===== config.mk =====
export PLATFORM = ihp-sg13g2
export DESIGN_NAME = sio_boot_loader
export DESIGN_NICKNAME = d
export VERILOG_FILES = /design/src/rtl/sio_boot_loader.sv
export SDC_FILE = /design/constraint.sdc
export NUM_CORES = 1
export LEC_CHECK = 0
export ABC_AREA = 0
export BUFFER_PORTS_ARGS = -buffer_cell sg13g2_buf_2
export CORE_ASPECT_RATIO = 1.2
export CORE_MARGIN = 20
export CORE_UTILIZATION = 31
export CTS_BUF_LIST = sg13g2_buf_16
export CTS_CLUSTER_SIZE = 8
export DETAILED_ROUTE_END_ITERATION = 12
export PLACE_DENSITY = 0.49
export SYNTH_ARGS = -nofsm -noshare
export SYNTH_HDL_FRONTEND = slang
export SYNTH_SLANG_ARGS = --single-unit

===== constraint.sdc =====
create_clock -name clk -period 2.25 [get_ports clk]
set_clock_uncertainty 0.2 [all_clocks]
set_input_delay 0.3375 -clock clk [delete_from_list [all_inputs] [get_ports clk]]
set_output_delay 0.3375 -clock clk [all_outputs]
set_load 0.1 [all_outputs]

===== src/rtl/sio_boot_loader.sv =====
// Serial boot loader: drives the SIO CPU-side bus while the CPU is held in reset.
// Commands: W addrH addrL len data.. -> checksum; R addrH addrL len -> data..; G -> 'K', release CPU.
module sio_boot_loader (
  input  logic        clk,
  input  logic        n_rst,
  output logic        sio_ce,
  output logic        sio_rd,
  output logic        sio_wr,
  output logic        sio_cd,
  output logic [7:0]  sio_dout,
  input  logic [7:0]  sio_din,
  output logic [15:0] mem_addr,
  output logic [7:0]  mem_wdata,
  output logic        mem_we,
  output logic        mem_re,
  input  logic [7:0]  mem_rdata,
  output logic        cpu_n_rst,
  output logic        busy
);

  // Byte-level sequencer; phase records which command byte is being moved.
  typedef enum logic [3:0] {
    S_IDLE, S_POLL, S_CHECK, S_RD, S_CAP, S_WR, S_MEMW, S_MEMR, S_MEMCAP, S_RUN
  } state_t;

  typedef enum logic [3:0] {
    P_OP, P_AH, P_AL, P_LEN, P_WDATA, P_NAK, P_CSUM, P_RDATA, P_ACK, P_DRAIN
  } phase_t;

  state_t      state, state_d;
  phase_t      phase, phase_d;
  logic        cmd_w, cmd_w_d;
  logic [8:0]  cnt, cnt_d;
  logic [7:0]  csum, csum_d;
  logic [7:0]  rbyte, rbyte_d;
  logic [15:0] addr_d;
  logic [7:0]  wdata_d;
  logic        run_d;
  logic        is_get;
  logic [7:0]  tx_byte;
  logic        ce_d, rd_d, wr_d, cd_d, we_d, re_d, busy_d;
  logic [7:0]  dout_d;

  always_comb begin
    case (phase)
      P_NAK:   tx_byte = 8'h3F;
      P_CSUM:  tx_byte = csum;
      P_RDATA: tx_byte = rbyte;
      P_ACK:   tx_byte = 8'h4B;
      default: tx_byte = 8'h00;
    endcase
  end

  assign is_get = phase inside {P_OP, P_AH, P_AL, P_LEN, P_WDATA};

  always_comb begin
    state_d = state;
    phase_d = phase;
    cmd_w_d = cmd_w;
    cnt_d   = cnt;
    csum_d  = csum;
    rbyte_d = rbyte;
    addr_d  = mem_addr;
    wdata_d = mem_wdata;
    run_d   = cpu_n_rst;
    case (state)
      S_IDLE: begin
        state_d = S_POLL;
        phase_d = P_OP;
      end
      S_POLL:  state_d = S_CHECK;
      // Status arrives one cycle after the POLL strobe: bit1 rx_ready, bit0 tx_ready.
      S_CHECK: begin
        if (is_get ? sio_din[1] : sio_din[0]) begin
          if (is_get) begin
            state_d = S_RD;
          end else if (phase == P_DRAIN) begin
            state_d = S_RUN;
            run_d   = 1'b1;
            addr_d  = 16'h0000;
            wdata_d = 8'h00;
          end else begin
            state_d = S_WR;
          end
        end else begin
          state_d = S_POLL;
        end
      end
      S_RD: state_d = S_CAP;
      S_CAP: begin
        state_d = S_POLL;
        case (phase)
          P_OP: begin
            csum_d = 8'h00;
            if (sio_din == 8'h57) begin
              cmd_w_d = 1'b1;
              phase_d = P_AH;
            end else if (sio_din == 8'h52) begin
              cmd_w_d = 1'b0;
              phase_d = P_AH;
            end else if (sio_din == 8'h47) begin
              phase_d = P_ACK;
            end else begin
              phase_d = P_NAK;
            end
          end
          P_AH: begin
            addr_d[15:8] = sio_din;
            phase_d      = P_AL;
          end
          P_AL: begin
            addr_d[7:0] = sio_din;
            phase_d     = P_LEN;
          end
          P_LEN: begin
            // A zero length byte encodes 256.
            cnt_d = {sio_din == 8'h00, sio_din};
            if (cmd_w) begin
              phase_d = P_WDATA;
            end else begin
              phase_d = P_RDATA;
              state_d = S_MEMR;
            end
          end
          P_WDATA: begin
            wdata_d = sio_din;
            csum_d  = csum + sio_din;
            state_d = S_MEMW;
          end
          default: ;
        endcase
      end
      S_MEMW: begin
        addr_d  = mem_addr + 16'd1;
        cnt_d   = cnt - 9'd1;
        state_d = S_POLL;
        phase_d = (cnt == 9'd1) ? P_CSUM : P_WDATA;
      end
      S_MEMR:   state_d = S_MEMCAP;
      S_MEMCAP: begin
        rbyte_d = mem_rdata;
        state_d = S_POLL;
      end
      S_WR: begin
        case (phase)
          P_RDATA: begin
            addr_d  = mem_addr + 16'd1;
            cnt_d   = cnt - 9'd1;
            state_d = (cnt == 9'd1) ? S_IDLE : S_MEMR;
          end
          P_ACK: begin
            state_d = S_POLL;
            phase_d = P_DRAIN;
          end
          default: state_d = S_IDLE;
        endcase
      end
      S_RUN:   state_d = S_RUN;
      default: state_d = S_IDLE;
    endcase

    // Strobes are registered from the next state so each lasts exactly one cycle.
    ce_d   = state_d inside {S_POLL, S_RD, S_WR};
    rd_d   = state_d inside {S_POLL, S_RD};
    wr_d   = (state_d == S_WR);
    cd_d   = (state_d == S_POLL);
    dout_d = (state_d == S_WR) ? tx_byte : 8'h00;
    we_d   = (state_d == S_MEMW);
    re_d   = (state_d == S_MEMR);
    busy_d = !(state_d inside {S_IDLE, S_RUN}) && !(phase_d inside {P_OP, P_DRAIN});
  end

  always_ff @(posedge clk or negedge n_rst) begin
    if (!n_rst) begin
      state     <= S_IDLE;
      phase     <= P_OP;
      cmd_w     <= 1'b0;
      cnt       <= 9'd0;
      csum      <= 8'h00;
      rbyte     <= 8'h00;
      mem_addr  <= 16'h0000;
      mem_wdata <= 8'h00;
      cpu_n_rst <= 1'b0;
      sio_ce    <= 1'b0;
      sio_rd    <= 1'b0;
      sio_wr    <= 1'b0;
      sio_cd    <= 1'b0;
      sio_dout  <= 8'h00;
      mem_we    <= 1'b0;
      mem_re    <= 1'b0;
      busy      <= 1'b0;
    end else begin
      state     <= state_d;
      phase     <= phase_d;
      cmd_w     <= cmd_w_d;
      cnt       <= cnt_d;
      csum      <= csum_d;
      rbyte     <= rbyte_d;
      mem_addr  <= addr_d;
      mem_wdata <= wdata_d;
      cpu_n_rst <= run_d;
      sio_ce    <= ce_d;
      sio_rd    <= rd_d;
      sio_wr    <= wr_d;
      sio_cd    <= cd_d;
      sio_dout  <= dout_d;
      mem_we    <= we_d;
      mem_re    <= re_d;
      busy      <= busy_d;
    end
  end

endmodule


# --- Word-level counts from Yosys, hierarchy flattened ---
# Index checks and enable logic that the tools add are counted.
op_classes:
  n_addsub: 3
  n_eq_ne: 37
  muxes: 37
  bitwise_logic: 1
  reduce_logical: 26
op_table:
  columns: ["op", "count"]
  rows:
  - ["$mux W16", 4]
  - ["$pmux W16 S4", 1]
  - ["$mux W8", 7]
  - ["$eq A4 B3 Y1 const B", 11]
  - ["$pmux W4 S4", 2]
  - ["$pmux W4 S8", 1]
  - ["$pmux W8 S2", 2]
  - ["$pmux W8 S4", 1]
  - ["$mux W4", 7]
  - ["$pmux W9 S3", 1]
  - ["$eq A4 B4 Y1 const B", 6]
  - ["$eq A8 B7 Y1 const B", 3]
  - ["$eq A4 B2 Y1 const B", 5]
  - ["$mux W9", 2]
  - ["$add A16 B1 Y16 const B", 1]
  - ["$logic_not A4 Y1", 4]
  - ["$ne A2 B2 Y1 const B", 7]
  - ["$eq A4 B1 Y1 const B", 3]
  - ["$pmux W3 S2", 2]
  - ["$reduce_and A6 Y1", 2]
  - ["$reduce_bool A2 Y1", 6]
  - ["$eq A9 B1 Y1 const B", 1]
  - ["$sub A9 B1 Y9 const B", 1]
  - ["$add A8 B8 Y8", 1]
  - ["other kinds (16)", 23]
word_totals:
  regBits: 74
  inputBits: 18
  output_inout_bits: 40

# --- Longest topological paths before layout ---
# Gate-level depths: netlist of the first run.
depth:
  word_depth: 10
  mapped_depth: 11
  ltp_nobuf: 9

# --- Worst setup path after synthesis of the first run ---
# Ideal clock, no wire load.
synth_path:
  path_type: "register -> register"
  start: "reg mem_addr[1]"
  end: "reg mem_addr[14]"
  t_arrival_ns: 1.649
  required_ns: 1.927
  setup_slack_ns: 0.278
  path_stages_with_launch: 9
  n_path_buf: 1
  cell_sequence: "dfrbpq_1 -> nand3_1 -> nor4_2 -> and4_1 -> buf_8 -> nand3_1 -> and2_1 -> o21ai_1 -> o21ai_1"
synth_between:
  elab_chain_cells: 3
synth_lines:
  columns: ["element", "line", "rtl"]
  rows:
  - ["start: declaration", "12", "output logic [15:0] mem_addr,"]
  - ["start signal: assignment", "199", "mem_addr <= addr_d;"]
  - ["$add A16 B1 Y16 *", "134, 147", null]
  - ["$mux W16", "145", "case (phase)"]
  - ["$pmux W16 S4 *", "66", "case (state)"]
# Mark *: on every way between the ends. The rest lies on a longest branch, timed or not. The select of a mux whose other input is x is not followed.
# A chain may end at the register's enable or synchronous reset.

==> results of run 1 <==
-- worst reg2reg max path: stages (launching register included) --
cell	delay, ns
dfrbpq_1	0.18
nor3_1	0.19
nand4_1	0.25
nand4_1	0.17
nand4_1	0.13
buf_1	0.17
buf_1	0.15
buf_1	0.16
a21o_1	0.14
a22oi_1	0.08
-- flip-flops by register name, indices dropped and copies added (netlist names) --
name and cells:
state 4, cpu_n_rst 1, sio_ce 1, mem_re 1, busy 1, sio_dout 8, mem_we 1, rbyte 8
sio_wr 1, sio_rd 1, mem_wdata 8, csum 8, phase 4, cmd_w 1, cnt 9, sio_cd 1
mem_addr 16
-- area by class of cell --
type / instances / share of cell area
multi-input cells: 380 / 0.403
flip-flops and latches: 74 / 0.392
repair buffers: 105 / 0.0944
clock buffers: 17 / 0.0834
inverters: 39 / 0.0234
clock inverters: 6 / 0.00353
-- power groups by stage --
stage	logic, mW	clock network [mW]	registers (mW)
CTS	1.93	1.58	2.60
global placement	1.91	0	2.61
floorplan	0.978	0	3.10
finish	1.92	1.56	2.60
detailed placement	1.92	0	2.61
global route	2.09	1.63	2.65
-- per-layer routing --
metal	up-vias	routed length, um	global-route usage	part of all wire
Metal1	2080	-	-	-
Metal2	1943	9140	0.154	0.51
Metal3	114	8140	0.0991	0.45
Metal4	0	798	0.00268	0.044
Metal5	-	0	0	0
-- worst max-delay path by stage --
stage	start	endpoint	slack, ns	cells past startpoint
finish	cnt[4]	csum[6]	0.29	9
global route	state[2]	mem_addr[8]	0.06	9
CTS	cnt[4]	csum[6]	0.30	9
detailed placement	cnt[4]	csum[6]	0.29	9
global placement	cnt[4]	csum[6]	0.32	9
floorplan	mem_addr[1]	mem_addr[14]	0.28	8
-- cell usage in the layout (no fill, tap or decap), drive strengths merged, types with 12 or more instances in the layout --
master and instances:
nor2b 12, nor3 20, nor2 38, mux2 13
nand2 42, nand2b 15, a21o 12, nand3 24
o21ai 67, dfrbpq 74, and2 21, inv 45
a21oi 36, buf 122, a22oi 32
-- logic make-up (layout without fill, tap and decap cells) --
logic type             count (synthesis)  in the layout
AND/OR/NAND/NOR                      208            208
flip-flops                            74             74
XOR/XNOR                               6              6
multiplexers                          13             13
AO/OA/AOI/OAI                        153            153
buffers and inverters                 79            167
==> reports/qor.yml, run 1 <==
setup_path:
  r2r_cells: 9
  worst-path-max-fanout: 8
  reg2reg_from: "cnt[4]"
  r2r-end: "csum[6]"
  rrSetupSlack_ns: 0.29
  cp-end-kind: "flip-flop"
  cp.required_ns: 2.14
  critPathMaxStageDelay_ns: 0.25
  critPathBufInv: 3
  slowest_stage: "nand4_1"
  cp-start-kind: "flip-flop"
  cp_top_family: "simple AND/OR/NAND/NOR gates"
  critical_path_class: "reg2reg"
  worstPathArrival_ns: 1.85
  path_cells: "nor3_1, nand4_1, nand4_1, nand4_1, buf_1, buf_1, buf_1, a21o_1, a22oi_1"
synth:
  synthTopCellsByArea: "dfrbpq_1, o21ai_1, a22oi_1, a21oi_1, nand2_1"
  synthTopCellsByCount: "dfrbpq_1, o21ai_1, nand2_1"
  synth_comb_area_leader: "simple AND/OR/NAND/NOR gates"
  synth_nets: 551
  synth_seq_cells: 74
  synthCells: 533
  synth-xor-area-share: 0.0109
  synth_area_leader_cell: "dfrbpq_1"
  syn_avg_cell_area_um2: 15.0
  yosysWarnings: 1
  synth-simple-area-share: 0.235
  synth-compound-area-share: 0.191
  synth_mux_area_frac: 0.0295
  synth_flop_cell: "dfrbpq_1"
  synth-seq-area-share: 0.454
  synth.most_common_cell: "dfrbpq_1"
  synth.cell_area_um2: 7990
  yosysTopAreaCellShare: 0.454
  synthDistinctLibCells: 34
hold_path:
  min_from: "cpu_n_rst"
  hp-class: "reg2reg"
  hold_depth: 1
  hold_path_end: "cpu_n_rst"
clock_tree:
  clk_path_buf_depth: 2
  clk_latency_ns: 0.23
  hold_buffers: 0
  cts_resized: 0
  postCtsSetupRepairBufs: 0
  root_buffer: "buf_16"
  tritoncts: "done"
  cts.htree.levels: 4
  clk_pin_slew_ns: 0.02
  numClockSinks: 74
  numCtsBuffers: 17
power_and_ir_drop:
  p_int_mw: 4.03
  p_sw_mw: 2.05
  cellPowerDensity_nw_per_um2: 657
  power_frac_comb: 0.316
  sw_frac_of_total: 0.337
  p_seq_frac: 0.428
  leakage_nw: 1020
  clkPwrFrac: 0.257
  peakVddDrop_uv: 12700
  power_mw: 6.08
sta:
  tns_ns: 0
  finalCritPeriodShare: 0.870
  maxSlewHeadroom: 0.800
  setup_viol: 0
  hold-worst-slack_ns: 0.0805
  fin_ws_ns: 0.293
  post-route-min-period_ns: 1.96
  tightest_slew_ns: 0.502
  drv_fanout: 1
  hold_viol: 0
  timing.fmax_mhz: 511
  drv_slew: 0
  rsz0062_at_grt: "false"
routing:
  vias: 4137
  drtPass1Iterations: 4
  initialDrtViolationCount: 208
  drc_errors: 0
  drt_wl_total_um: 18100
  wl_per_cell_um: 29.1
  via_per_inst: 6.66
  final_antenna_net_count: 0
die:
  row_count: 45
  die_area_um2: 40300
  io_pins: 58
  core_um2: 24900
  tap_cells: 0
  die_w_um: 187
  initial_utilization: 0.321
  die_h_um: 216
global_route:
  antenna_found_initial: 0
  grt_pass1_wl_um: 28200
  grt_use_total: 0.0624
  grt.overflow.total: 0
  grt_max_degree: 17
  grt_pass1_vias: 4224
placed_design:
  dp_hpwl_um: 14300
  port_buffers: 57
  placed_cells: 598
  place_area_um2: 8440
  gp_congestion: 0.498
  place_ws_ns: 0.290
run_status:
  status: "finished, violations left"
  violations: "fanout limit"
final_layout:
  seqCellArea_um2: 3630
  final_nets: 635
  n_antenna_cell: 0
  stdcell_count: 621
  fill_cells: 1622
  finish.utilization: 0.371
  final_cell_area_um2: 9250
  drive_gt1_frac: 0.145
  syn2layout_area_growth_pct: 15.7
  multi_input_area_um2: 3730
job:
  cap_viol_max_count: 0
Power figures use the tool's default switching activity.
==> run 2, diff against run 1 <==
- BUFFER_PORTS_ARGS: -buffer_cell sg13g2_buf_2 -> unset
- DONT_BUFFER_PORTS: unset -> 1
- PLACE_DENSITY: 0.49 -> 0.46
==> reports/qor.yml, run 2 (synthesized netlist as in run 1, its figures left out) <==
run_status:
  status: "finished, violations left"
  violations: "fanout limit"
die:
  die_w_um: 187  # unchanged
  io_pins: 58  # unchanged
  core_um2: 24900  # unchanged
  die_h_um: 216  # unchanged
  row_count: 45  # unchanged
  initial_utilization: 0.321  # unchanged
  die_area_um2: 40300  # unchanged
  tap_cells: 0  # unchanged
placed_design:
  dp_hpwl_um: 13400  # -6.3%
  placed_cells: 538  # -10%
  gp_congestion: 0.505  # +1.5%
  port_buffers: 0  # -100%
  place_ws_ns: 0.296  # +0.00660 ns
  place_area_um2: 7900  # -6.4%
routing:
  drtPass1Iterations: 4  # unchanged
  vias: 3879  # -6.2%
  wl_metal3_um: 8090  # -0.64%
  metal2_length_um: 9290  # +1.7%
  highest_layer: "Metal5"
  drc_errors: 0  # unchanged
  dr_wl_metal4_um: 599  # -25%
  initialDrtViolationCount: 232  # +12%
  wl_per_cell_um: 32.0  # +10%
  via_per_inst: 6.90  # +3.6%
  drt_wl_total_um: 18000  # -0.48%
  final_antenna_net_count: 0  # unchanged
clock_tree:
  tritoncts: "done"
  root_buffer: "buf_16"
  clk_latency_ns: 0.22  # about the same
  cts.htree.levels: 4  # unchanged
  numCtsBuffers: 17  # unchanged
  cts_resized: 0  # unchanged
  numClockSinks: 74  # unchanged
  clk_pin_slew_ns: 0.02  # about the same
  clk_path_buf_depth: 2  # unchanged
final_layout:
  syn2layout_area_growth_pct: 9.12
  largest_reg_flops: 16  # unchanged
  final_nets: 576  # -9.3%
  drive_gt1_frac: 0.0587  # -0.0862
  final_cell_area_um2: 8720  # -5.7%
  stdcell_count: 562  # -9.5%
  n_antenna_cell: 0  # unchanged
  regMostFlops: "mem_addr"
  fill_cells: 1613  # -0.55%
  most-common-layout-cells: "dfrbpq_1, o21ai_1, inv_1, buf_1, nand2_1"
  reg_top3: "mem_addr (16), cnt (9)"
  final_common_cell: "dfrbpq_1"
sta:
  setup_viol: 0  # unchanged
  fin_ws_ns: 0.310  # +0.0180 ns
  finalCritPeriodShare: 0.862  # -0.00799
  maxSlewHeadroom: 0.797  # -0.00292
  timing.fmax_mhz: 516  # +0.93%
  tns_ns: 0  # unchanged
  drv_slew: 0  # unchanged
  rsz0062_at_grt: "false"
  tightest_slew_ns: 0.509  # +0.00733 ns
  post-route-min-period_ns: 1.94  # -0.0180 ns
  drv_fanout: 1  # unchanged
  hold_viol: 0  # unchanged
setup_path:
  cp.required_ns: 2.14  # about the same
  cp-end-kind: "flip-flop"
  path_cells: "nor3_1, nand4_1, nand4_1, nand4_1, buf_2, buf_2, buf_1, nand3_1, o21ai_1"
  critPathMaxStageDelay_ns: 0.30  # +0.05 ns
  r2r_cells: 9  # unchanged
  critical_path_class: "reg2reg"
  slowest_stage: "nand4_1"
  cp_top_family: "simple AND/OR/NAND/NOR gates"
  worstPathArrival_ns: 1.83  # -0.02 ns
  worst-path-max-fanout: 8  # unchanged
  worst_path_most_repeated_cell: "nand4_1"
  cp-start-kind: "flip-flop"
  critPathBufInv: 3  # unchanged
  cp.depth: 9  # unchanged
power_and_ir_drop:
  p_seq_frac: 0.494  # +0.066
  peakVddDrop_uv: 7620  # -40%
  leakage_nw: 1050  # +3.0%
  p_int_mw: 3.96  # -1.7%
  clkPwrFrac: 0.261  # +0.004
  power_mw: 5.94  # -2.3%
  cellPowerDensity_nw_per_um2: 681  # +3.6%
  sw_frac_of_total: 0.333  # -0.00380
  p_sw_mw: 1.98  # -3.4%
  power_frac_comb: 0.245  # -0.071
global_route:
  grt_pass1_vias: 3751  # -11%
  grt_use_total: 0.0613  # -0.00108
  antenna_found_initial: 0  # unchanged
  grt_pass1_wl_um: 26900  # -4.5%
  grt_max_degree: 75  # +58
  grt.overflow.total: 0  # unchanged
hold_path:
  hp-class: "in2async"
job:
  cap_viol_max_count: 0  # unchanged
run 2: cell count changes in the layout (fill, tap and decap cells not counted):
| cell | previous run | this run |
|---|---|---|
| buf_1 | 44 | 41 |
| dlygate4sd3_1 | 0 | 1 |
| buf_2 | 61 | 4 |
run 2: final cells by class:
type	instances	area [um2]	share of cell area
Clock inverter	6	32.7	0.00374
Sequential cell	74	3630	0.416
Inverter	39	216	0.0248
Clock buffer	17	771	0.0884
Timing Repair Buffer	46	350	0.0401
Multi-Input combinational cell	380	3730	0.427
run 2: what timing repair did:
item | CTS | global route
hold buffers | 1 | 0
endpoints found under the hold margin | 1 | 0
setup buffers | 0 | 0
run 2: worst register-to-register path, stage delays in order (launching register included):
cell      delay (ns)
dfrbpq_1        0.18
nor3_1          0.20
nand4_1         0.30
nand4_1         0.18
nand4_1         0.19
buf_2           0.16
buf_2           0.13
buf_1           0.15
nand3_1         0.07
o21ai_1         0.06
run 2: path summary, 6_finish.rpt:
| path | endpoint | start | slack (ns) |
|---|---|---|---|
| min in group clk | cmd_w | sio_din[0] | 0.03 |
| min | mem_addr[11] | n_rst | 0.03 |
| max in group asynchronous | csum[0] | n_rst | 1.77 |
| max reg2reg | mem_wdata[3] | cnt[2] | 0.31 |
| min reg2reg | cnt[4] | cnt[4] | 0.10 |
| max | mem_wdata[3] | cnt[2] | 0.31 |
run 2: through the flow:
step	hold slack, ns	util
floorplan	0.0740	-
global placement	0.0912	0.317
detailed placement	0.100	0.317
CTS	0.00772	0.350
global route	0.0151	0.350
finish	0.0318	0.350
run 2: metal layers:
metal / up-vias / GRT usage
Metal5: - / 0
Metal4: 2 / 0
Metal1: 1970 / -
Metal2: 1813 / 0.154
Metal3: 94 / 0.0973
run 2: power groups by stage:
stage | clock, mW | sequential (mW) | combinational, mW
2_1_floorplan | 0 | 3.10 | 0.978
3_3_place_gp | 0 | 2.95 | 1.44
3_5_place_dp | 0 | 2.95 | 1.45
4_1_cts | 1.58 | 2.94 | 1.46
5_1_grt | 1.64 | 2.97 | 1.60
6_report | 1.55 | 2.93 | 1.46
==> run 3, diff against run 2 <==
- CELL_PAD_IN_SITES_DETAIL_PLACEMENT: unset -> 1
- CELL_PAD_IN_SITES_GLOBAL_PLACEMENT: unset -> 1
- PLACE_DENSITY: 0.46 -> 0.56
==> reports/qor.yml, run 3 (synthesized netlist as in run 1, its figures left out) <==
routing:
  initialDrtViolationCount: 161  # -31%
  drc_errors: 0  # unchanged
  drt_wl_total_um: 19300  # +7.2%
  wl_per_cell_um: 34.2  # +6.7%
  drtPass1Iterations: 4  # unchanged
  vias: 3886  # +0.18%
  via_per_inst: 6.88  # -0.35%
  final_antenna_net_count: 0  # unchanged
final_layout:
  final_common_cell: "dfrbpq_1"
  reg_top3: "mem_addr (16), cnt (9)"
  n_antenna_cell: 0  # unchanged
  final_cell_area_um2: 8780  # +0.60%
  syn2layout_area_growth_pct: 9.78
  stdcell_count: 565  # +0.53%
  drive_gt1_frac: 0.0602  # +0.00146
  final_nets: 579  # +0.52%
  regMostFlops: "mem_addr"
  largest_reg_flops: 16  # unchanged
  most-common-layout-cells: "dfrbpq_1, o21ai_1, inv_1, buf_1, nand2_1"
power_and_ir_drop:
  p_int_mw: 3.97  # +0.27%
  leakage_nw: 1000  # -5.1%
  cellPowerDensity_nw_per_um2: 684  # +0.47%
  power_mw: 6.00  # +1.1%
  p_sw_mw: 2.03  # +2.7%
  clkPwrFrac: 0.262  # about the same
  p_seq_frac: 0.493  # about the same
  sw_frac_of_total: 0.339  # +0.00533
  peakVddDrop_uv: 5110  # -33%
  power_frac_comb: 0.245  # about the same
sta:
  post-route-min-period_ns: 1.99  # +0.0476 ns
  finalCritPeriodShare: 0.883  # +0.0212
  rsz0062_at_grt: "false"
  hold-worst-slack_ns: 0.0215  # -0.0103 ns
  drv_fanout: 1  # unchanged
  timing.fmax_mhz: 503  # -2.4%
  tightest_slew_ns: 0.504  # -0.00472 ns
  maxSlewHeadroom: 0.799  # +0.00188
  tns_ns: 0  # unchanged
  setup_viol: 0  # unchanged
  hold_viol: 0  # unchanged
  drv_slew: 0  # unchanged
global_route:
  grt.overflow.total: 0  # unchanged
  grt_use_total: 0.0664  # +0.00510
  grt_max_degree: 75  # unchanged
  antenna_found_initial: 0  # unchanged
  grt_pass1_vias: 4156  # +11%
  grt_pass1_wl_um: 29500  # +9.6%
setup_path:
  cp-start-kind: "flip-flop"
  cp.required_ns: 2.13  # about the same
  worst_path_most_repeated_cell: "buf_1"
  slowest_stage: "nand4_1"
  worstPathArrival_ns: 1.87  # +0.04 ns
  path_cells: "buf_1, nand2b_1, nor2_1, nand4_1, nand4_1, buf_1, buf_1, nor3_1, o21ai_1, nand3_1"
  cp_top_family: "simple AND/OR/NAND/NOR gates"
  cp-end-kind: "flip-flop"
  critPathMaxStageDelay_ns: 0.27  # -0.03 ns
  critPathBufInv: 3  # unchanged
  worst-path-max-fanout: 8  # unchanged
  critical_path_class: "reg2reg"
placed_design:
  placed_cells: 539  # +0.19%
  port_buffers: 0  # unchanged
  gp_congestion: 0.509  # +0.79%
  place_area_um2: 7920  # +0.25%
  dp_hpwl_um: 14300  # +7.4%
run_status:
  status: "finished, violations left"
  violations: "fanout limit"
die:
  core_um2: 24900  # unchanged
  die_area_um2: 40300  # unchanged
  tap_cells: 0  # unchanged
  row_count: 45  # unchanged
  io_pins: 58  # unchanged
  die_w_um: 187  # unchanged
  initial_utilization: 0.321  # unchanged
  die_h_um: 216  # unchanged
clock_tree:
  postCtsSetupRepairBufs: 0  # unchanged
  tritoncts: "done"
  clk_pin_slew_ns: 0.02  # about the same
  numClockSinks: 74  # unchanged
  root_buffer: "buf_16"
  clk_latency_ns: 0.23  # about the same
  cts.htree.levels: 4  # unchanged
  clk_path_buf_depth: 2  # unchanged
  numCtsBuffers: 17  # unchanged
hold_path:
  hp-class: "in2async"
job:
  cap_viol_max_count: 0  # unchanged
-- run 3: cell count changes in the layout (fill, tap and decap cells not counted) --
cell / before / now
buf_4: 0 / 2
dlygate4sd3_1: 1 / 3
buf_2: 4 / 3
-- run 3: through the flow --
step,setup WS [ns],util
final,0.263,0.352
after global routing,0.0168,0.352
after CTS,0.267,0.350
after detailed placement,0.299,0.318
after global placement,0.352,0.318
after floorplan,0.278,-
-- run 3: path summary, 6_finish.rpt --
check,startpoint,endpoint,slack [ns],cells after the start
setup / recovery,state[1],csum[7],0.26,10
hold / removal,n_rst,mem_addr[4],0.02,0
setup reg to reg,state[1],csum[7],0.26,10
hold reg to reg,cnt[4],cnt[4],0.11,2
max in group asynchronous,n_rst,mem_addr[6],1.44,1
min in group clk,sio_din[2],cmd_w,0.04,2
-- run 3: layout make-up --
type / instances / area (um2)
clock buffer: 17 / 771
clock inverter: 6 / 32.7
timing repair buffer: 49 / 403
inverter: 39 / 216
multi-input combinational: 380 / 3730
sequential: 74 / 3630
fill: 1773 / 16100
-- run 3: worst reg2reg max path, delay by kind of cell, from the launching register on --
| family | cells | stage delay (ns) |
|---|---|---|
| DFF | 1 | 0.23 |
| AOI/OAI and AO/OA | 1 | 0.10 |
| buffers and inverters | 3 | 0.52 |
| and+or+nand+nor | 6 | 0.81 |
-- run 3: power by group through the flow --
stage / sequential, mW / combinational (mW) / clock, mW
after floorplan: 3.10 / 0.978 / 0
after global placement: 2.97 / 1.44 / 0
after detailed placement: 2.97 / 1.47 / 0
after CTS: 2.96 / 1.48 / 1.60
after global routing: 3.00 / 1.64 / 1.66
final: 2.96 / 1.47 / 1.57
-- run 3: timing repair --
item,CTS,global route
hold buffers,0,3
endpoints found under the hold margin,0,3
gates resized for setup,0,0
-- run 3: metal layers --
| layer | wire [um] | vias to the layer above | track usage |
|---|---|---|---|
| Metal1 | - | 1971 | - |
| Metal2 | 10400 | 1880 | 0.165 |
| Metal3 | 8780 | 35 | 0.106 |
| Metal4 | 159 | 0 | 0 |
| Metal5 | 0 | - | 0 |
